The PDK used here is ASAP7 with modified .lib files: the timing, capacitance and power values were changed, while the .lef, .gds and wire RC files are unchanged. All results below are for the modified .lib, and differ from what the original PDK gives.

**src/rtl/leaf_stage_fifo.sv**
```systemverilog
// First-word fall-through FIFO with occupancy and peak-occupancy tracking; push visible after 1 cycle.
// Upstream is throttled by in_ready, which is taken from registered count only (no out_ready path).
module leaf_stage_fifo #(
  parameter int WIDTH = 8,
  parameter int DEPTH = 4
) (
  input  logic                     clk,
  input  logic                     rst_n,
  input  logic                     flush,
  input  logic                     in_valid,
  output logic                     in_ready,
  input  logic [WIDTH-1:0]         in_data,
  output logic                     out_valid,
  input  logic                     out_ready,
  output logic [WIDTH-1:0]         out_data,
  output logic [$clog2(DEPTH):0]   count,
  output logic [$clog2(DEPTH):0]   peak
);

  localparam int AW = $clog2(DEPTH);
  localparam logic [AW:0] FULL = (AW+1)'(DEPTH);

  logic [WIDTH-1:0] mem [DEPTH];
  logic [AW-1:0]    wr_ptr;
  logic [AW-1:0]    rd_ptr;
  logic [AW:0]      count_nxt;
  logic             push;
  logic             pop;

  assign in_ready  = (count < FULL);
  assign out_valid = (count != '0);
  assign out_data  = mem[rd_ptr];

  // A flush cycle swallows any handshake that would otherwise occur.
  assign push = in_valid & in_ready & ~flush;
  assign pop  = out_valid & out_ready & ~flush;

  always_comb begin
    count_nxt = count;
    case ({push, pop})
      2'b10:   count_nxt = count + 1'b1;
      2'b01:   count_nxt = count - 1'b1;
      default: count_nxt = count;
    endcase
  end

  always_ff @(posedge clk or negedge rst_n) begin
    if (!rst_n) begin
      wr_ptr <= '0;
      rd_ptr <= '0;
      count  <= '0;
      peak   <= '0;
    end else if (flush) begin
      wr_ptr <= '0;
      rd_ptr <= '0;
      count  <= '0;
      peak   <= '0;
    end else begin
      if (push) wr_ptr <= wr_ptr + 1'b1;
      if (pop)  rd_ptr <= rd_ptr + 1'b1;
      count <= count_nxt;
      if (count_nxt > peak) peak <= count_nxt;
    end
  end

  // Storage is never cleared; only entries between rd_ptr and wr_ptr are observable.
  always_ff @(posedge clk) begin
    if (push) mem[wr_ptr] <= in_data;
  end

endmodule

```
**config.mk**
```make
export PLATFORM = asap7
export DESIGN_NAME = leaf_stage_fifo
export DESIGN_NICKNAME = d
export VERILOG_FILES = /design/src/rtl/leaf_stage_fifo.sv
export SDC_FILE = /design/constraint.sdc
export NUM_CORES = 1
export LEC_CHECK = 0
export BC_NLDM_LIB_FILES = /design/modified/asap7sc7p5t_AO_RVT_FF_nldm_211120.lib /design/modified/asap7sc7p5t_INVBUF_RVT_FF_nldm_220122.lib /design/modified/asap7sc7p5t_OA_RVT_FF_nldm_211120.lib /design/modified/asap7sc7p5t_SIMPLE_RVT_FF_nldm_211120.lib /design/modified/asap7sc7p5t_SEQ_RVT_FF_nldm_220123.lib
export BUFFER_PORTS_ARGS = -buffer_cell BUFx2_ASAP7_75t_R
export CORE_ASPECT_RATIO = 0.6
export CORE_UTILIZATION = 50
export CORNER = BC
export DETAILED_ROUTE_END_ITERATION = 10
export PLACE_DENSITY = 0.74
export SLEW_MARGIN = 20
export SYNTH_ARGS = -nofsm -noshare
export SYNTH_HDL_FRONTEND = slang
export SYNTH_SLANG_ARGS = --single-unit
export TNS_END_PERCENT = 100
```
**constraint.sdc**
```tcl
# times in ps, capacitances in fF
create_clock -name clk -period 340 [get_ports clk]
set_clock_uncertainty 15 [all_clocks]
set_input_delay 34 -clock clk [delete_from_list [all_inputs] [get_ports clk]]
set_output_delay 34 -clock clk [all_outputs]
set_load 5 [all_outputs]
```
**asap7_excerpts/config.mk**
```make
# Some lines of asap7/config.mk
# A value set with ?= is a default, which the design's own settings replace.
export DONT_USE_CELLS          = *x1p*_ASAP7* *xp*_ASAP7*
export DONT_USE_CELLS          += SDF* ICG*
export IO_PLACER_H             ?= M4
export IO_PLACER_V             ?= M5
export MIN_ROUTING_LAYER       ?= M2
export MIN_CLK_ROUTING_LAYER   ?= M4
export MAX_ROUTING_LAYER       ?= M7
```
**asap7_excerpts/tech.lef**
```lef
# Some lines of asap7/lef/asap7_tech_1x_201209.lef
LAYER M1
  TYPE ROUTING ;
  DIRECTION VERTICAL ;
  PITCH 0.036 ;
  WIDTH 0.018 ;
END M1
LAYER M2
  TYPE ROUTING ;
  DIRECTION HORIZONTAL ;
  WIDTH 0.018 ;
  PITCH 0.045 0.036 ;
END M2
LAYER M3
  TYPE ROUTING ;
  DIRECTION VERTICAL ;
  PITCH 0.036 ;
  WIDTH 0.018 ;
END M3
LAYER M4
  TYPE ROUTING ;
  DIRECTION HORIZONTAL ;
  PITCH 0.048 ;
  WIDTH 0.024 ;
END M4
LAYER M5
  TYPE ROUTING ;
  DIRECTION VERTICAL ;
  PITCH 0.048 ;
  WIDTH 0.024 ;
END M5
LAYER M6
  TYPE ROUTING ;
  DIRECTION HORIZONTAL ;
  PITCH 0.064 ;
  WIDTH 0.032 ;
END M6
LAYER M7
  TYPE ROUTING ;
  DIRECTION VERTICAL ;
  PITCH 0.064 ;
  WIDTH 0.032 ;
  TYPE ROUTING ;
  DIRECTION VERTICAL ;
END M7
# Some lines of asap7/lef/asap7sc7p5t_28_R_1x_220121a.lef
SITE asap7sc7p5t
  CLASS CORE ;
  SIZE 0.054 BY 0.270 ;
END asap7sc7p5t
```
**asap7_excerpts/setRC.tcl**
```tcl
# Some lines of asap7/setRC.tcl
# kohm/um and fF/um, for estimates until the routed wires are extracted.
set_layer_rc -layer M2 -resistance 4.62311E-02 -capacitance 1.84542E-01
set_layer_rc -layer M3 -resistance 3.63251E-02 -capacitance 1.53955E-01
set_layer_rc -layer M4 -resistance 2.03083E-02 -capacitance 1.89434E-01
set_layer_rc -layer M5 -resistance 1.93005E-02 -capacitance 1.71593E-01
set_layer_rc -layer M6 -resistance 1.18619E-02 -capacitance 1.76146E-01
set_layer_rc -layer M7 -resistance 1.25311E-02 -capacitance 1.47030E-01
set_wire_rc -signal -resistance 3.23151E-02 -capacitance 1.73323E-01
set_wire_rc -clock -resistance 5.13971E-02 -capacitance 1.44549E-01
```
**asap7_excerpts/modified/cells.lib**
```liberty
/* modified .lib (not the original values) */
/* An excerpt, not the whole library; the values are the modified ones that the flow read. Cells:
   for some kinds of gate, the type with the most total area after synthesis of run 1. It also
   covers part of the worst setup path after synthesis of run 1. Delay tables are given for some
   arcs of that path, cut to the rows and columns near its slews and loads. Of an arc's conditions,
   only those that set its delay on the path are kept. Further tables are examples, with their first
   few index points only. Units and nominal conditions, the same in each file, are given once.
   Everything else is left out. */
/* /design/modified/asap7sc7p5t_AO_RVT_FF_nldm_211120.lib (modified) */
library (asap7sc7p5t_AO_RVT_FF_nldm_211120) {
  delay_model : table_lookup;
  capacitive_load_unit (1,ff);
  leakage_power_unit : "1pW";
  time_unit : "1ps";
  voltage_unit : "1V";
  nom_voltage : 0.77;
  lu_table_template (delay_template_7x7_x1) {
    variable_1 : input_net_transition;
    variable_2 : total_output_net_capacitance;
  }
  cell (AO21x1_ASAP7_75t_R) {
    area : 0.08748;
    leakage_power () {
      value : 93.4972;
    }
    pin (Y) {
      direction : output;
      function : "(A1 * A2) + (B)";
    }
    pin (A1) {
      direction : input;
      capacitance : 0.849411;
    }
    pin (A2) {
      direction : input;
      capacitance : 0.868817;
    }
    pin (B) {
      direction : input;
      capacitance : 0.869214;
    }
  }
  cell (AOI221x1_ASAP7_75t_R) {
    area : 0.20412;
    pin (Y) {
      direction : output;
      function : "(!A1 * !B1 * !C) + (!A1 * !B2 * !C) + (!A2 * !B1 * !C) + (!A2 * !B2 * !C)";
      timing () {
        related_pin : "B1";
        timing_sense : negative_unate;
        timing_type : combinational;
        when : "(A1 * !A2 * B2 * !C)";
        cell_rise (delay_template_7x7_x1) {
          index_1 ("5, 10, 20, 40");
          index_2 ("0.72, 1.44, 2.88, 5.76");
          values ( \
            "8.77329, 11.3446, 16.399, 26.4233", \
            "9.83324, 12.4393, 17.5146, 27.5601", \
            "11.5326, 14.4756, 19.6719, 29.7573", \
            "13.9123, 17.42, 23.4753, 34.1721" \
          );
        }
      }
    }
    pin (A1) {
      direction : input;
      capacitance : 1.33666;
    }
    pin (A2) {
      direction : input;
      capacitance : 1.2737;
    }
    pin (B1) {
      direction : input;
      capacitance : 1.33994;
    }
    pin (B2) {
      direction : input;
      capacitance : 1.28396;
    }
    pin (C) {
      direction : input;
      capacitance : 1.30608;
    }
  }
}
/* /design/modified/asap7sc7p5t_INVBUF_RVT_FF_nldm_220122.lib (modified) */
library (asap7sc7p5t_INVBUF_RVT_FF_nldm_211120) {
  lu_table_template (delay_template_7x7_x1) {
    variable_1 : input_net_transition;
    variable_2 : total_output_net_capacitance;
  }
  cell (BUFx2_ASAP7_75t_R) {
    area : 0.0729;
    leakage_power () {
      value : 97.416;
    }
    pin (Y) {
      direction : output;
      function : "A";
    }
    pin (A) {
      direction : input;
      capacitance : 0.69245;
    }
  }
  cell (BUFx6f_ASAP7_75t_R) {
    area : 0.1458;
    pin (Y) {
      direction : output;
      function : "A";
      timing () {
        related_pin : "A";
        timing_sense : positive_unate;
        timing_type : combinational;
        cell_rise (delay_template_7x7_x1) {
          index_1 ("40, 80, 160");
          index_2 ("5.76, 11.52, 23.04");
          values ( \
            "25.2411, 28.9285, 35.5998", \
            "30.9097, 34.7202, 41.4019", \
            "37.9216, 41.9461, 48.7422" \
          );
        }
      }
    }
    pin (A) {
      direction : input;
      capacitance : 1.59979;
    }
  }
  cell (INVx1_ASAP7_75t_R) {
    area : 0.04374;
    leakage_power () {
      value : 38.4871;
    }
    pin (Y) {
      direction : output;
      function : "!A";
      timing () {
        related_pin : "A";
        timing_sense : negative_unate;
        timing_type : combinational;
        cell_rise (delay_template_7x7_x1) {
          index_1 ("5, 10, 20");
          index_2 ("0.72, 1.44, 2.88");
          values ( \
            "4.06697, 5.61338, 8.64149", \
            "5.22433, 6.9302, 9.94468", \
            "6.86221, 9.12813, 12.6987" \
          );
        }
      }
    }
    pin (A) {
      direction : input;
      capacitance : 0.957202;
    }
  }
}
/* /design/modified/asap7sc7p5t_OA_RVT_FF_nldm_211120.lib (modified) */
library (asap7sc7p5t_OA_RVT_FF_nldm_211120) {
  lu_table_template (delay_template_7x7_x1) {
    variable_1 : input_net_transition;
    variable_2 : total_output_net_capacitance;
  }
  power_lut_template (power_template_7x7_x1) {
    variable_1 : input_transition_time;
    variable_2 : total_output_net_capacitance;
  }
  cell (OA211x2_ASAP7_75t_R) {
    area : 0.11664;
    pin (Y) {
      direction : output;
      function : "(A1 * B * C) + (A2 * B * C)";
      timing () {
        related_pin : "C";
        timing_sense : positive_unate;
        timing_type : combinational;
        when : "(A1 * A2 * B)";
        cell_fall (delay_template_7x7_x1) {
          index_1 ("10, 20");
          index_2 ("1.44, 2.88");
          values ( \
            "30.9642, 34.1154", \
            "34.5074, 37.6638" \
          );
        }
      }
    }
    pin (A1) {
      direction : input;
      capacitance : 0.546578;
    }
    pin (A2) {
      direction : input;
      capacitance : 0.576123;
    }
    pin (B) {
      direction : input;
      capacitance : 0.441387;
    }
    pin (C) {
      direction : input;
      capacitance : 0.451734;
    }
  }
  cell (OA21x2_ASAP7_75t_R) {
    area : 0.10206;
    leakage_power () {
      value : 188.245;
    }
    pin (Y) {
      direction : output;
      function : "(A1 * B) + (A2 * B)";
      internal_power () {
        related_pin : "B";
        when : "(!A1 * A2)";
        rise_power (power_template_7x7_x1) {
          index_1 ("5, 10");
          index_2 ("1.44, 2.88, 5.76");
          values ( \
            "0.342705, 0.358565, 0.376238", \
            "0.333393, 0.3482, 0.366812" \
          );
        }
      }
    }
    pin (A1) {
      direction : input;
      capacitance : 0.624541;
    }
    pin (A2) {
      direction : input;
      capacitance : 0.654975;
    }
    pin (B) {
      direction : input;
      capacitance : 0.642684;
    }
  }
}
/* /design/modified/asap7sc7p5t_SIMPLE_RVT_FF_nldm_211120.lib (modified) */
library (asap7sc7p5t_SIMPLE_RVT_FF_nldm_250407) {
  lu_table_template (delay_template_7x7) {
    variable_1 : input_net_transition;
    variable_2 : total_output_net_capacitance;
  }
  power_lut_template (power_template_7x7) {
    variable_1 : input_transition_time;
    variable_2 : total_output_net_capacitance;
  }
  cell (AND2x2_ASAP7_75t_R) {
    area : 0.08748;
    cell_leakage_power : 126.118;
    leakage_power () {
      value : 126.118;
    }
    pin (Y) {
      direction : output;
      function : "(A * B)";
    }
    pin (A) {
      direction : input;
      capacitance : 0.72953;
    }
    pin (B) {
      direction : input;
      capacitance : 0.744344;
    }
  }
  cell (AND3x1_ASAP7_75t_R) {
    area : 0.08748;
    pin (Y) {
      direction : output;
      function : "(A * B * C)";
      timing () {
        related_pin : "C";
        timing_sense : positive_unate;
        timing_type : combinational;
        cell_rise (delay_template_7x7) {
          index_1 ("20, 40");
          index_2 ("0.72, 1.44");
          values ( \
            "18.6225, 21.1794", \
            "20.3151, 22.9434" \
          );
        }
      }
    }
    pin (A) {
      direction : input;
      capacitance : 0.842785;
    }
    pin (B) {
      direction : input;
      capacitance : 0.790057;
    }
    pin (C) {
      direction : input;
      capacitance : 0.832588;
    }
  }
  cell (MAJx2_ASAP7_75t_R) {
    area : 0.13122;
    cell_leakage_power : 121.792;
    leakage_power () {
      value : 121.792;
    }
    pin (Y) {
      direction : output;
      function : "(A * B) + (A * C) + (B * C)";
      timing () {
        related_pin : "A";
        timing_sense : positive_unate;
        timing_type : combinational;
        cell_rise (delay_template_7x7) {
          index_1 ("5, 10");
          index_2 ("1.44, 2.88, 5.76");
          values ( \
            "18.7553, 21.657, 26.6209", \
            "20.3853, 23.2826, 28.2344" \
          );
        }
      }
    }
    pin (A) {
      direction : input;
      capacitance : 0.831712;
    }
    pin (B) {
      direction : input;
      capacitance : 1.57588;
    }
    pin (C) {
      direction : input;
      capacitance : 1.3571;
    }
  }
  cell (NAND2x1_ASAP7_75t_R) {
    area : 0.08748;
    cell_leakage_power : 63.5298;
    leakage_power () {
      value : 63.5298;
    }
    pin (Y) {
      direction : output;
      function : "(!A) + (!B)";
      internal_power () {
        related_pin : "B";
        rise_power (power_template_7x7) {
          index_1 ("5, 10, 20");
          index_2 ("0.72, 1.44");
          values ( \
            "0.290071, 0.317141", \
            "0.264562, 0.288048", \
            "0.255544, 0.269594" \
          );
        }
      }
    }
    pin (A) {
      direction : input;
      capacitance : 1.04661;
    }
    pin (B) {
      direction : input;
      capacitance : 1.04813;
    }
  }
  cell (NAND2x2_ASAP7_75t_R) {
    area : 0.1458;
    pin (Y) {
      direction : output;
      function : "(!A) + (!B)";
      timing () {
        related_pin : "A";
        timing_sense : negative_unate;
        timing_type : combinational;
        cell_fall (delay_template_7x7) {
          index_1 ("10, 20, 40");
          index_2 ("2.88, 5.76");
          values ( \
            "5.79162, 7.92374", \
            "6.7455, 9.17356", \
            "8.04054, 10.9577" \
          );
        }
      }
    }
    pin (A) {
      direction : input;
      capacitance : 2.03612;
    }
    pin (B) {
      direction : input;
      capacitance : 2.15511;
    }
  }
  cell (NOR2x1_ASAP7_75t_R) {
    area : 0.08748;
    cell_leakage_power : 48.6253;
    leakage_power () {
      value : 48.6253;
    }
    pin (Y) {
      direction : output;
      function : "(!A * !B)";
      timing () {
        related_pin : "A";
        timing_sense : negative_unate;
        timing_type : combinational;
        cell_rise (delay_template_7x7) {
          index_1 ("5, 10");
          index_2 ("0.72, 1.44");
          values ( \
            "6.17799, 7.89804", \
            "7.28769, 9.06264" \
          );
        }
      }
    }
    pin (A) {
      direction : input;
      capacitance : 1.29643;
    }
    pin (B) {
      direction : input;
      capacitance : 1.31399;
    }
  }
  cell (OR4x1_ASAP7_75t_R) {
    area : 0.10206;
    cell_leakage_power : 80.5823;
    leakage_power () {
      value : 80.5823;
    }
    pin (Y) {
      direction : output;
      function : "(A) + (B) + (C) + (D)";
      timing () {
        related_pin : "D";
        timing_sense : positive_unate;
        timing_type : combinational;
        cell_fall (delay_template_7x7) {
          index_1 ("5, 10");
          index_2 ("0.72, 1.44, 2.88, 5.76");
          values ( \
            "22.1653, 24.6689, 28.764, 35.6576", \
            "22.857, 25.3588, 29.4495, 36.3424" \
          );
        }
      }
    }
    pin (A) {
      direction : input;
      capacitance : 0.709484;
    }
    pin (B) {
      direction : input;
      capacitance : 0.662737;
    }
    pin (C) {
      direction : input;
      capacitance : 0.661321;
    }
    pin (D) {
      direction : input;
      capacitance : 0.680878;
    }
  }
  cell (TIEHIx1_ASAP7_75t_R) {
    area : 0.04374;
    cell_leakage_power : 0.873494;
    leakage_power () {
      value : 0.873494;
    }
    pin (H) {
      direction : output;
      function : "1";
    }
  }
  cell (XNOR2x2_ASAP7_75t_R) {
    area : 0.16038;
    cell_leakage_power : 174.432;
    leakage_power () {
      value : 174.432;
    }
    pin (Y) {
      direction : output;
      function : "(A * B) + (!A * !B)";
      timing () {
        related_pin : "A";
        timing_sense : non_unate;
        timing_type : combinational;
        cell_rise (delay_template_7x7) {
          index_1 ("5, 10, 20");
          index_2 ("1.44, 2.88, 5.76");
          values ( \
            "26.5412, 29.4435, 34.6541", \
            "28.0201, 30.9293, 36.1347", \
            "30.6085, 33.514, 38.7328" \
          );
        }
      }
    }
    pin (A) {
      direction : input;
      capacitance : 1.07142;
    }
    pin (B) {
      direction : input;
      capacitance : 1.0042;
    }
  }
}
/* /design/modified/asap7sc7p5t_SEQ_RVT_FF_nldm_220123.lib (modified) */
library (asap7sc7p5t_SEQ_RVT_FF_nldm_220123) {
  lu_table_template (delay_template_7x7) {
    variable_1 : input_net_transition;
    variable_2 : total_output_net_capacitance;
  }
  power_lut_template (passive_power_template_7x1) {
    variable_1 : input_transition_time;
  }
  cell (DFFASRHQNx1_ASAP7_75t_R) {
    area : 0.37908;
    pin (QN) {
      direction : output;
      function : "IQN";
      timing () {
        related_pin : "CLK";
        timing_sense : non_unate;
        timing_type : rising_edge;
        cell_rise (delay_template_7x7) {
          index_1 ("5, 10");
          index_2 ("5.76, 11.52, 23.04");
          values ( \
            "47.0261, 60.855, 86.7132", \
            "48.3079, 62.1679, 87.9707" \
          );
        }
      }
    }
    pin (CLK) {
      direction : input;
      capacitance : 0.654098;
    }
    pin (D) {
      direction : input;
      capacitance : 0.810458;
    }
    pin (RESETN) {
      direction : input;
      capacitance : 1.04378;
    }
    pin (SETN) {
      direction : input;
      capacitance : 1.5138;
    }
    ff (IQN,IQNN) {
      clear : "!SETN";
      clocked_on : "CLK";
      next_state : "!D";
      preset : "!RESETN";
    }
  }
  cell (DFFHQNx1_ASAP7_75t_R) {
    area : 0.2916;
    leakage_power () {
      value : 215.498;
    }
    pin (QN) {
      direction : output;
      function : "IQN";
    }
    pin (CLK) {
      direction : input;
      capacitance : 0.678613;
      internal_power () {
        when : "(!D * !QN)";
        fall_power (passive_power_template_7x1) {
          index_1 ("5, 10, 20");
          values ( \
            "1.1971, 1.18744, 1.17884" \
          );
        }
      }
    }
    pin (D) {
      direction : input;
      capacitance : 0.807755;
    }
    ff (IQN,IQNN) {
      clocked_on : "CLK";
      next_state : "!D";
    }
  }
}
```
Results with the modified .lib:
-- Cells and area after synthesis of run 1, for the excerpt's cell types
- cells by type (cell ; number ; area of all instances (um^2)):
    DFFHQNx1 ; 32 ; 9.331
    DFFASRHQNx1 ; 10 ; 3.791
    OA21x2 ; 34 ; 3.470
    NAND2x1 ; 39 ; 3.412
    AO21x1 ; 26 ; 2.274
    INVx1 ; 25 ; 1.094
    OA211x2 ; 9 ; 1.050
    BUFx2 ; 11 ; 0.802
    NOR2x1 ; 9 ; 0.787
    AND2x2 ; 7 ; 0.612
    AND3x1 ; 7 ; 0.612
    BUFx6f ; 3 ; 0.437
    OR4x1 ; 4 ; 0.408
    XNOR2x2 ; 2 ; 0.321
    AOI221x1 ; 1 ; 0.204
    NAND2x2 ; 1 ; 0.146
    MAJx2 ; 1 ; 0.131
    TIEHIx1 ; 1 ; 0.044
    other types (19) ; 24 ; 3.222
    total ; 246 ; 32.149

-- Worst setup path after synthesis of run 1, arc by arc
Ideal clock, no wire load.
- kind: reg2reg
- clock arrival at the launching flip-flop: 0.0 ps
- arc by arc (cell ; timing arc ; transitions ; input slew (ps) ; output load (fF) ; arc delay (ps)):
    DFFASRHQNx1 ; CLK -> QN ; rise -> rise ; 0.0 ; 6.60 ; 47.8
    BUFx6f ; A -> Y ; rise -> rise ; 40.8 ; 9.58 ; 27.8
    NAND2x2 ; A -> Y ; rise -> fall ; 17.0 ; 4.53 ; 7.8
    OA21x2 ; A2 -> Y ; fall -> fall ; 10.2 ; 0.68 ; 18.4
    OR4x1 ; D -> Y ; fall -> fall ; 6.8 ; 2.59 ; 28.2
    OA211x2 ; C -> Y ; fall -> fall ; 16.9 ; 1.34 ; 33.2
    AOI221x1 ; B1 -> Y ; fall -> rise ; 11.9 ; 1.67 ; 13.6
    AND3x1 ; C -> Y ; rise -> rise ; 21.1 ; 1.36 ; 21.0
    AO31x2 ; B -> Y ; rise -> rise ; 13.0 ; 0.81 ; 16.9
- arrival time: 214.7 ps
- data required time: 312.6 ps
- setup slack: 97.9 ps

Results with the modified .lib:
==> results of run 1 <==
==> metrics by stage <==
| stage | cells | instance area [um^2] |
|---|---|---|
| 6_report | 332 | 35.8 |
| 5_1_grt | 332 | 35.8 |
| 4_1_cts | 330 | 35.6 |
| 3_5_place_dp | 311 | 34.2 |
| 3_3_place_gp | 311 | 34.2 |
| 2_1_floorplan | 255 | 32.5 |
==> per-layer routing <==
layer / track usage [%] / up-vias / part of all wire, %
M1: - / 894 / -
M2: 18.6 / 1137 / 47
M3: 10.4 / 110 / 39
M5: 1.89 / 0 / 3.2
M7: 0 / - / 0
M6: 0 / 0 / 0
M4: 2.58 / 22 / 9.8
==> where the power goes <==
| part | switching (uW) | total, uW | internal, uW |
|---|---|---|---|
| sequential | 34.2 | 423 | 389 |
| combinational | 84.0 | 220 | 136 |
| clock | 72.8 | 109 | 36.0 |
==> registers in the layout, summed over array words and instances, names as in the netlist <==
name,flops
peak,3
rd_ptr,2
mem,32
count,3
wr_ptr,2
==> logic make-up after synthesis <==
| family | Yosys count | synth area share, % |
|---|---|---|
| buffers and inverters | 45 | 9.57 |
| flip-flops | 42 | 40.8 |
| adder cells (fa/ha/maj) | 1 | 0.408 |
| AO/OA/AOI/OAI | 79 | 26.3 |
| XOR/XNOR | 2 | 0.998 |
| AND/OR/NAND/NOR | 76 | 21.8 |
| other | 1 | 0.136 |
==> worst max path at each step <==
stage | start | end | slack, ps | cells past startpoint
2_1_floorplan | count[2]$_DFF_PN0_ | peak[1]$_DFFE_PN0P_ | 98 | 8
3_3_place_gp | flush | peak[0]$_DFFE_PN0P_ | 100 | 8
3_5_place_dp | flush | peak[1]$_DFFE_PN0P_ | 97 | 8
4_1_cts | rd_ptr[0]$_DFFE_PN0P_ | out_data[1] | 47 | 5
5_1_grt | rd_ptr[0]$_DFFE_PN0P_ | out_data[5] | 38 | 4
6_report | rd_ptr[0]$_DFFE_PN0P_ | out_data[5] | 46 | 4
==> final cells by class <==
cell class                      instances  area, um^2
Multi-Input combinational cell        158        15.9
Tap cell                               44        1.28
Fill cell                             333        25.5
Inverter                               28        1.31
Timing Repair Buffer                   43        3.21
Tie cell                               10       0.437
Clock inverter                          2       0.117
Clock buffer                            5       0.365
Sequential cell                        42        13.1
==> synth_stat cells <==
| master | n |
|---|---|
| NAND2x1 | 39 |
| OA21x2 | 34 |
| DFFHQNx1 | 32 |
| AO21x1 | 26 |
| INVx1 | 25 |
| BUFx2 | 11 |
| DFFASRHQNx1 | 10 |
| NOR2x1 | 9 |
| OA211x2 | 9 |
| AND2x2 | 7 |
| AND3x1 | 7 |
| OR4x1 | 4 |
| AO31x2 | 3 |
| AOI21x1 | 3 |
| BUFx6f | 3 |
| OR5x1 | 2 |
| XNOR2x2 | 2 |
| AND4x1 | 1 |
| AND4x2 | 1 |
| AND5x1 | 1 |
| AO32x1 | 1 |
| AO33x2 | 1 |
| AOI221x1 | 1 |
| AOI22x1 | 1 |
| BUFx12f | 1 |
| BUFx3 | 1 |
| BUFx8 | 1 |
| INVx2 | 1 |
| INVx3 | 1 |
| INVx4 | 1 |
| MAJx2 | 1 |
| NAND2x2 | 1 |
| NOR3x1 | 1 |
| OR2x2 | 1 |
| OR2x4 | 1 |
| OR3x1 | 1 |
| TIEHIx1 | 1 |
==> timing repair <==
action,in CTS,in global routing
hold buffers,12,2
hold endpoints to repair,45,4
setup buffers,0,0
==> worst reg2reg max path, stage by stage (launching register included) <==
cell and delay (ps):
DFFASRHQNx1 66, NAND2x2 12, OA21x2 21, OR4x1 29, OA211x2 34, AOI221x1 15, AND3x1 22, AO31x2 17
==> results by group, run 1 <==
Logic synthesis
  – Yosys warning count: 1
  – Top post-synthesis cells by area: DFFHQNx1 (29%), DFFASRHQNx1 (12%), OA21x2 (11%)
  – Post-synth top area share: 29.0%
  – Syn Area/Cell: 0.131 um^2
  – Seq cells post-synth: 42
  – Sequential fraction of the synthesis area: 40.8%
  – Yosys cell types: 37
  – Leading area contributor after synthesis: DFFHQNx1
  – Synth Cell Area: 32.1 um^2
  – Cells after Synth: 246

Detailed routing
  – Average routed wire per standard cell: about 1.6 um
  – Post-route ant nets: 0
  – # DRC: 0
  – Initial drt markers: 32
  – Total vias in the final route: between 2000 and 2500
  – M2 wire length: about 250 um
  – WL final: 532 um
  – DR WL M4: roughly 52 um
  – Via-per-instance ratio: ~6.5
  – 1st-pass router iterations: 3
  – M3 WL: approximately 210 um

Clock tree
  – Maximum buffer depth of the clock tree: 2
  – Num CTS Buffers: 5
  – CTS resizes: 0
  – Clock net sink count: 42
  – Root Buffer: BUFx2
  – H-tree Lvls: 2
  – CTS tree: built
  – CTS clk-pin slew, worst paths: 38 ps
  – Clock Latency Late Sink: between 50 and 60 ps

Run status
  – Outcome: complete, no violations

Timing
  – RSZ-0062 raised after global routing: false
  – Setup-failing EPs final: 0
  – Maximum clock rate: approximately 3.4 GHz
  – Slew @ Worst Pin: 98.0 ps
  – Setup TNS: 0 ps
  – Final min period: 294 ps
  – Slew Viols, Final: 0
  – Final hold vios: 0
  – Setup slack after layout: ~46 ps
  – Slew headroom: 69.4%
  – Tcrit/Tclk final: ~86%
  – WHS: 0.610 ps

Global routing
  – Vias in the first global route: 1933
  – Maximum number of pins on one net before global-route repair: 21
  – First-pass GRT wire length: 877 um
  – Gr usage total: 6.73%
  – Gr ovfl total: 0

Die
  – Die Y: 8.21 um
  – IO Pins: 29
  – Row cnt: 22
  – Initial Util: 52.5%
  – Core area: ~61 um^2
  – Overall die width: between 10 and 15 um
  – Die ar.: ~100 um^2

Cells and area
  – Ratio of cells with drive above 1 in the final layout: 39.6%
  – Final #Nets: about 300
  – Commonest non-fill, non-tap cell in the layout: BUFx2
  – Layout Utilization: about three fifths
  – Layout area overhead: 11.2%
  – Commonest non-fill, non-tap cells in the layout: BUFx2 (47), NAND2x1 (39), OA21x2 (34), DFFHQNx1 (32), AO21x1 (26)
  – N_diodes: 0

Place
  – DPL Wire Length: roughly 390 um
  – Dpl ws: between 90 and 100 ps
  – Input/output buffers: 28
  – RePlAce Congestion: 0.589

Worst setup path
  – Setup CP Type: reg2out
  – R2R Setup Slk: 97 ps
  – Worst Reg2Reg Path Length in Cells: 7
  – CP Buf/Inv Count: 2
  – Critical path's slowest cell: DFFASRHQNx1
  – Type of destination of the critical path: primary output
  – Reg-to-Reg Start: count[2]$_DFF_PN0_
  – WP data arrival: 245 ps
  – Worst EP required: between 200 and 300 ps
  – CP top delay family: flip-flops
  – Critical Path Max Stage Delay: 73 ps
  – Cell Chain, Critical Path: BUFx6f > OA211x2 > AO21x1 > BUFx2
  – Critical path fanouts, max: 20
  – CP Launch Type: flop
  – R2r endpoint: peak[1]$_DFFE_PN0P_

Power
  – Power per cell area: ~21000 nW/um^2
  – Overall Power: 751 uW
  – Worst vdd ir: 0.0101 V
  – Leak: approximately 0.026 uW

Job
  – Number of max-cap violations: 0

Worst hold path
  – Worst Hold Class: in2async
Power figures use the tool's default switching activity.
==> inputs of run 2 (changes only) <==
--- a/config.mk
+++ b/config.mk
@@ -11,7 +11,7 @@
 export CORE_UTILIZATION = 50
 export CORNER = BC
 export DETAILED_ROUTE_END_ITERATION = 10
-export PLACE_DENSITY = 0.74
+export PLACE_DENSITY = 0.76
 export SLEW_MARGIN = 20
 export SYNTH_ARGS = -nofsm -noshare
 export SYNTH_HDL_FRONTEND = slang
==> constraint.sdc (replaced) <==
# times in ps, capacitances in fF
create_clock -name clk -period 270 [get_ports clk]
set_clock_uncertainty 15 [all_clocks]
set_input_delay 27 -clock clk [delete_from_list [all_inputs] [get_ports clk]]
set_output_delay 27 -clock clk [all_outputs]
set_load 5 [all_outputs]
Results with the modified .lib:
==> run 2 against run 1 <==
Net effect:
- die area is the same
- total power grew 30%
- worst setup slack lost 26 ps
- clock power grew 47%
- combinational power grew 29%
- core utilization grew 1.7 points
- non-clock buffer count grew 12
- via count grew 4.9%
- final cell count grew 3.9%
- largest power group unchanged
==> results by group, run 2 (synthesized netlist as in run 1, its figures left out) <==
Worst hold path
  – Worst Hold Class: in2reg
  – Hold wc startpoint: in_valid

Cells and area
  – Largest register by flop count: mem
  – Cell Count, Final, Fillers Out: approximately 350
  – Commonest non-fill, non-tap cells in the layout: BUFx2 (56), NAND2x1 (39), OA21x2 (34), DFFHQNx1 (32), AO21x1 (26)
  – Max reg flops: 32
  – # fillers: between 300 and 400
  – Ratio of cells with drive above 1 in the final layout: 42.2%
  – Final #Nets: 313
  – N_diodes: 0
  – Layout area overhead: 14.5%
  – Biggest regs: mem x32, count x3, peak x3
  – Design area: 36.8 um^2
  – Commonest non-fill, non-tap cell in the layout: BUFx2
  – Layout Utilization: 60.1%

Power
  – Combinational share of power: 29.1%
  – Worst vdd ir: 0.0128 V
  – Sw frac: 25.4%
  – Cell-internal power: 728 uW
  – Leak: between 0.02 and 0.03 uW
  – Clk pwr share: 16.4%
  – Psw: 248 uW
  – Power per cell area: 26500 nW/um^2
  – Reg power frac: 54.5%

Global routing
  – M3 usage: 11.2%
  – Gr busiest metal: M2
  – GRT M4 Usage: ~2.7%
  – Maximum number of pins on one net before global-route repair: 17
  – Global-route track usage on M2: 18.6%
  – Gr usage total: 6.91%
  – Gr ovfl total: 0
  – First-pass GRT wire length: just over 900 um
  – Vias in the first global route: 2007

Die
  – Core area: 61.3 um^2
  – Row cnt: 22
  – IO Pins: 29
  – Overall die width: about 12 um
  – Die ar.: 101 um^2
  – Die Y: 8.21 um
  – Initial Util: 52.5%

Timing
  – Setup TNS: 0 ps
  – Final min period: between 200 and 250 ps
  – Setup-failing EPs final: 0
  – Slew Viols, Final: 0
  – Maximum clock rate: 4.01 GHz
  – Final hold vios: 0
  – Slew headroom: about 70%
  – Tcrit/Tclk final: just over 90%
  – RSZ-0062 raised after global routing: false
  – Slew @ Worst Pin: roughly 96 ps

Detailed routing
  – Post-route ant nets: 0
  – Total vias in the final route: around 2300
  – Initial drt markers: 56
  – 1st-pass router iterations: 3
  – # DRC: 0
  – Via-per-instance ratio: 6.58
  – Average routed wire per standard cell: ~1.6 um
  – WL final: 550 um

Clock tree
  – Maximum buffer depth of the clock tree: 2
  – CTS clk-pin slew, worst paths: around 42 ps
  – Root Buffer: BUFx2
  – H-tree Lvls: 2
  – CTS tree: built
  – Num CTS Buffers: 5
  – Clock Latency Late Sink: 54 ps
  – Clock net sink count: 42

Place
  – Input/output buffers: 28
  – Dpl cells: 313
  – DP Area: 34.4 um^2
  – DPL Wire Length: between 300 and 400 um
  – RePlAce Congestion: 0.573

Worst setup path
  – R2r endpoint: peak[0]$_DFFE_PN0P_
  – CP Launch Type: flop
  – CP startpoint: rd_ptr[0]$_DFFE_PN0P_
  – R2R Setup Slk: 26 ps
  – Critical path fanouts, max: 9
  – Worst Reg2Reg Path Length in Cells: 7
  – Critical Path Max Stage Delay: 49 ps
  – Setup crit end: out_data[6]
  – Reg-to-Reg Start: count[2]$_DFF_PN0_
  – Worst EP required: approximately 230 ps
  – Setup CP Type: reg2out
  – Cell Chain, Critical Path: BUFx3 > NAND2x1 > OA211x2 > AO21x1 > BUFx2
  – Critical path's slowest cell: DFFASRHQNx1
  – WP data arrival: 207 ps
  – Type of destination of the critical path: primary output

Run status
  – Outcome: complete, no violations

Job
  – Number of max-cap violations: 0
## run 2: cell types whose count changed in the layout (fill, tap and decap cells not counted)
cell,change
INVx4,+1
BUFx2,+9
BUFx4f,+1
BUFx3,+3
INVx2,-1
## run 2: how the worst min path moves through the flow
stage,slack (ps),depth (start not counted),endpoint
after floorplan,-2,0,count[0]$_DFF_PN0_
after CTS,1,5,wr_ptr[0]$_DFFE_PN0P_
after global placement,24,1,count[2]$_DFF_PN0_
after detailed placement,24,1,count[2]$_DFF_PN0_
final,3,5,wr_ptr[0]$_DFFE_PN0P_
after global routing,2,5,wr_ptr[0]$_DFFE_PN0P_
## run 2: critical path, delay by kind of cell, from the launching register on
kind | cells | cell delay (ps)
AND/OR/NAND/NOR | 1 | 5
AO/OA/AOI/OAI | 2 | 43
buffers and inverters | 2 | 55
flip-flops | 1 | 49
## run 2: final cells by class
| cell class | count | area (um^2) | share of cell area, % |
|---|---|---|---|
| clock buffer | 6 | 0.481 | 1.31 |
| clock inverter | 2 | 0.146 | 0.396 |
| inverter | 28 | 1.31 | 3.56 |
| multi-input combinational | 158 | 15.9 | 43.2 |
| sequential | 42 | 13.1 | 35.6 |
| tap | 44 | 1.28 | 3.49 |
| tie | 10 | 0.437 | 1.19 |
| timing repair buffer | 55 | 4.13 | 11.2 |
## run 2: what timing repair did
| item | CTS | global route |
|---|---|---|
| endpoints found under the setup margin | 6 | 0 |
| endpoints found under the hold margin | 46 | 0 |
| gates resized for setup | 0 | 0 |
| hold buffers | 23 | 0 |
| setup buffers | 1 | 0 |
## run 2: through the flow
| step | hold WS (ps) | setup WS, ps | total power, uW |
|---|---|---|---|
| after floorplan | -2.20 | 27.9 | 782 |
| after global placement | 24.1 | 36.3 | 815 |
| after detailed placement | 24.2 | 35.2 | 816 |
| after CTS | 1.34 | 18.6 | 978 |
| after global routing | 2.03 | 12.3 | 997 |
| final | 2.80 | 20.6 | 975 |
## run 2: power by group through the flow
stage | registers [uW] | logic [uW] | clock network, uW
finish | 531 | 284 | 160
floorplan | 539 | 243 | 0
global route | 535 | 293 | 169
global placement | 545 | 270 | 0
CTS | 532 | 284 | 162
detailed placement | 545 | 271 | 0
## run 2: per-layer routing
layer / wire length, um / up-vias
M3: 222 / 138
M1: - / 919
M2: 257 / 1190
M5: 17 / 0
M6: 0 / 0
M4: 53 / 23
M7: 0 / -
==> inputs of run 3 (changes only) <==
--- a/config.mk
+++ b/config.mk
@@ -8,10 +8,10 @@
 export BC_NLDM_LIB_FILES = /design/modified/asap7sc7p5t_AO_RVT_FF_nldm_211120.lib /design/modified/asap7sc7p5t_INVBUF_RVT_FF_nldm_220122.lib /design/modified/asap7sc7p5t_OA_RVT_FF_nldm_211120.lib /design/modified/asap7sc7p5t_SIMPLE_RVT_FF_nldm_211120.lib /design/modified/asap7sc7p5t_SEQ_RVT_FF_nldm_220123.lib
 export BUFFER_PORTS_ARGS = -buffer_cell BUFx2_ASAP7_75t_R
 export CORE_ASPECT_RATIO = 0.6
-export CORE_UTILIZATION = 50
+export CORE_UTILIZATION = 53
 export CORNER = BC
 export DETAILED_ROUTE_END_ITERATION = 10
-export PLACE_DENSITY = 0.76
+export PLACE_DENSITY = 0.8
 export SLEW_MARGIN = 20
 export SYNTH_ARGS = -nofsm -noshare
 export SYNTH_HDL_FRONTEND = slang
Results with the modified .lib:
==> run 3 against run 2 <==
Net effect:
- routed wire length decreased by 2.4%
- design area is 0.51% lower
- die area is 4.5% lower
- sequential share of layout area rose by 0.18 points
- non-clock buffer count down 2
- via count is 2.2% lower
- sequential cell count unchanged
- total power rose by 0.31%
- largest cell class unchanged
==> results by group, run 3 (synthesized netlist as in run 1, its figures left out) <==
Run status
  – Outcome: complete, no violations

Detailed routing
  – # DRC: 0
  – Total vias in the final route: 2221
  – Initial drt markers: 74
  – Post-route ant nets: 0
  – M3 WL: between 200 and 250 um
  – DR WL M4: 46 um
  – Via-per-instance ratio: 6.48
  – 1st-pass router iterations: 3
  – WL final: 537 um
  – M2 wire length: approximately 240 um
  – Average routed wire per standard cell: 1.57 um

Worst setup path
  – Setup CP Type: reg2out
  – Critical path fanouts, max: 33
  – Type of destination of the critical path: primary output
  – Worst EP required: 228 ps
  – Critical Path Max Stage Delay: just over 40 ps
  – CP Buf/Inv Count: 2
  – CP Launch Type: flop
  – WP data arrival: 220 ps
  – CP top delay family: buffers and inverters
  – Cell Chain, Critical Path: BUFx4f > OA211x2 > AO21x1 > BUFx2
  – Critical path's slowest cell: BUFx4f

Cells and area
  – Cell Count, Final, Fillers Out: ~340
  – Layout area overhead: 13.9%
  – Largest register by flop count: mem
  – N_diodes: 0
  – Final #Nets: 311
  – Biggest regs: mem x32, count x3, peak x3
  – Max reg flops: 32
  – Commonest non-fill, non-tap cell in the layout: BUFx2
  – # fillers: 327
  – Ratio of cells with drive above 1 in the final layout: 41.8%
  – Commonest non-fill, non-tap cells in the layout: BUFx2 (57), NAND2x1 (39), OA21x2 (34), DFFHQNx1 (32), AO21x1 (26)

Timing
  – Setup TNS: 0 ps
  – Final hold vios: 0
  – Slew @ Worst Pin: 94.0 ps
  – RSZ-0062 raised after global routing: false
  – Setup-failing EPs final: 0
  – Tcrit/Tclk final: 97.1%
  – Final min period: 262 ps
  – Slew headroom: 70.6%
  – Maximum clock rate: 3.82 GHz
  – Slew Viols, Final: 0

Clock tree
  – Root Buffer: BUFx2
  – Maximum buffer depth of the clock tree: 2
  – Clock Latency Late Sink: 54 ps
  – Postcts setup bufs: 0
  – Num CTS Buffers: 5
  – Clock net sink count: 42
  – CTS clk-pin slew, worst paths: 38 ps
  – H-tree Lvls: 2
  – CTS tree: built

Global routing
  – Vias in the first global route: about 2000
  – Gr ovfl total: 0
  – Gr usage total: 6.78%
  – First-pass GRT wire length: 861 um
  – Maximum number of pins on one net before global-route repair: 34

Die
  – Overall die width: 12.1 um
  – Core area: 59.3 um^2
  – Initial Util: 54.2%
  – Die Y: around 8 um
  – Row cnt: 22
  – IO Pins: 29
  – Die ar.: 96.8 um^2

Place
  – Input/output buffers: 28
  – DPL Wire Length: 375 um
  – Dpl cells: 312
  – RePlAce Congestion: 0.548

Power
  – Worst vdd ir: 0.0130 V
  – Leak: 0.0263 uW
  – Power per cell area: 26700 nW/um^2

Job
  – Number of max-cap violations: 0

Worst hold path
  – Worst Hold Class: in2reg
## run 3: cell count changes in the layout (fill, tap and decap cells not counted), sizes merged
cell / delta
BUF: -1
INV: -1
## run 3: per-layer routing
| metal | share of wire, % | GRT usage [%] |
|---|---|---|
| M3 | 44 | 11.8 |
| M6 | 0 | 0 |
| M5 | 3.5 | 2.33 |
| M4 | 8.6 | 2.23 |
| M2 | 44 | 17.1 |
| M7 | 0 | 0 |
## run 3: area by class of cell
cell class,count,area [um^2],share of cell area (%)
repair buffers,53,3.92,10.7
clock inverters,1,0.0583,0.159
well taps,44,1.28,3.50
clock buffers,7,0.583,1.59
inverters,28,1.31,3.58
tie cells,10,0.437,1.19
flip-flops and latches,42,13.1,35.8
multi-input cells,158,15.9,43.4
## run 3: path summary, 6_finish.rpt
check                                   endpoint             startpoint  cells past startpoint  slack [ps]
hold reg to reg              mem[3][6]$_DFFE_PP_    mem[3][6]$_DFFE_PP_                      2          26
min in group asynchronous     count[1]$_DFF_PN0_                  rst_n                      4           9
setup reg to reg             peak[1]$_DFFE_PN0P_     count[2]$_DFF_PN0_                      7          28
max in group asynchronous  rd_ptr[0]$_DFFE_PN0P_                  rst_n                      4         215
setup / recovery                     out_data[7]  rd_ptr[0]$_DFFE_PN0P_                      4           8
hold / removal             wr_ptr[0]$_DFFE_PN0P_               in_valid                      5           5
## run 3: per-stage QoR
step / cell area [um^2] / worst slack (ps) / util [%] / hold slack, ps / power (uW)
floorplan: 32.5 / 27.9 / - / -2.20 / 782
global placement: 34.3 / 36.5 / 57.8 / 23.5 / 813
detailed placement: 34.3 / 33.5 / 57.8 / 23.5 / 815
CTS: 36.6 / 1.06 / 61.7 / 3.91 / 979
global route: 36.6 / 2.81 / 61.7 / 4.46 / 997
finish: 36.6 / 7.96 / 61.7 / 5.37 / 978
## run 3: report_power, final
part           internal (uW)  leakage, uW  switching, uW
Clock                   72.1     0.000477           92.6
Combinational            174       0.0179            108
Sequential               490      0.00791           41.6
Total                    736       0.0263            242
## run 3: repair_timing
action / 4_1_cts / 5_1_grt
gates resized for setup: 0 / 2
endpoints found under the setup margin: 0 / 7
hold buffers: 23 / 0
endpoints found under the hold margin: 45 / 0
## run 3: worst reg2reg max path, delay by kind of cell, from the launching register on
kind               cells  stage delay (ps)
DFF                    1               67
AOI/OAI and AO/OA      4               87
and+or+nand+nor        3               63
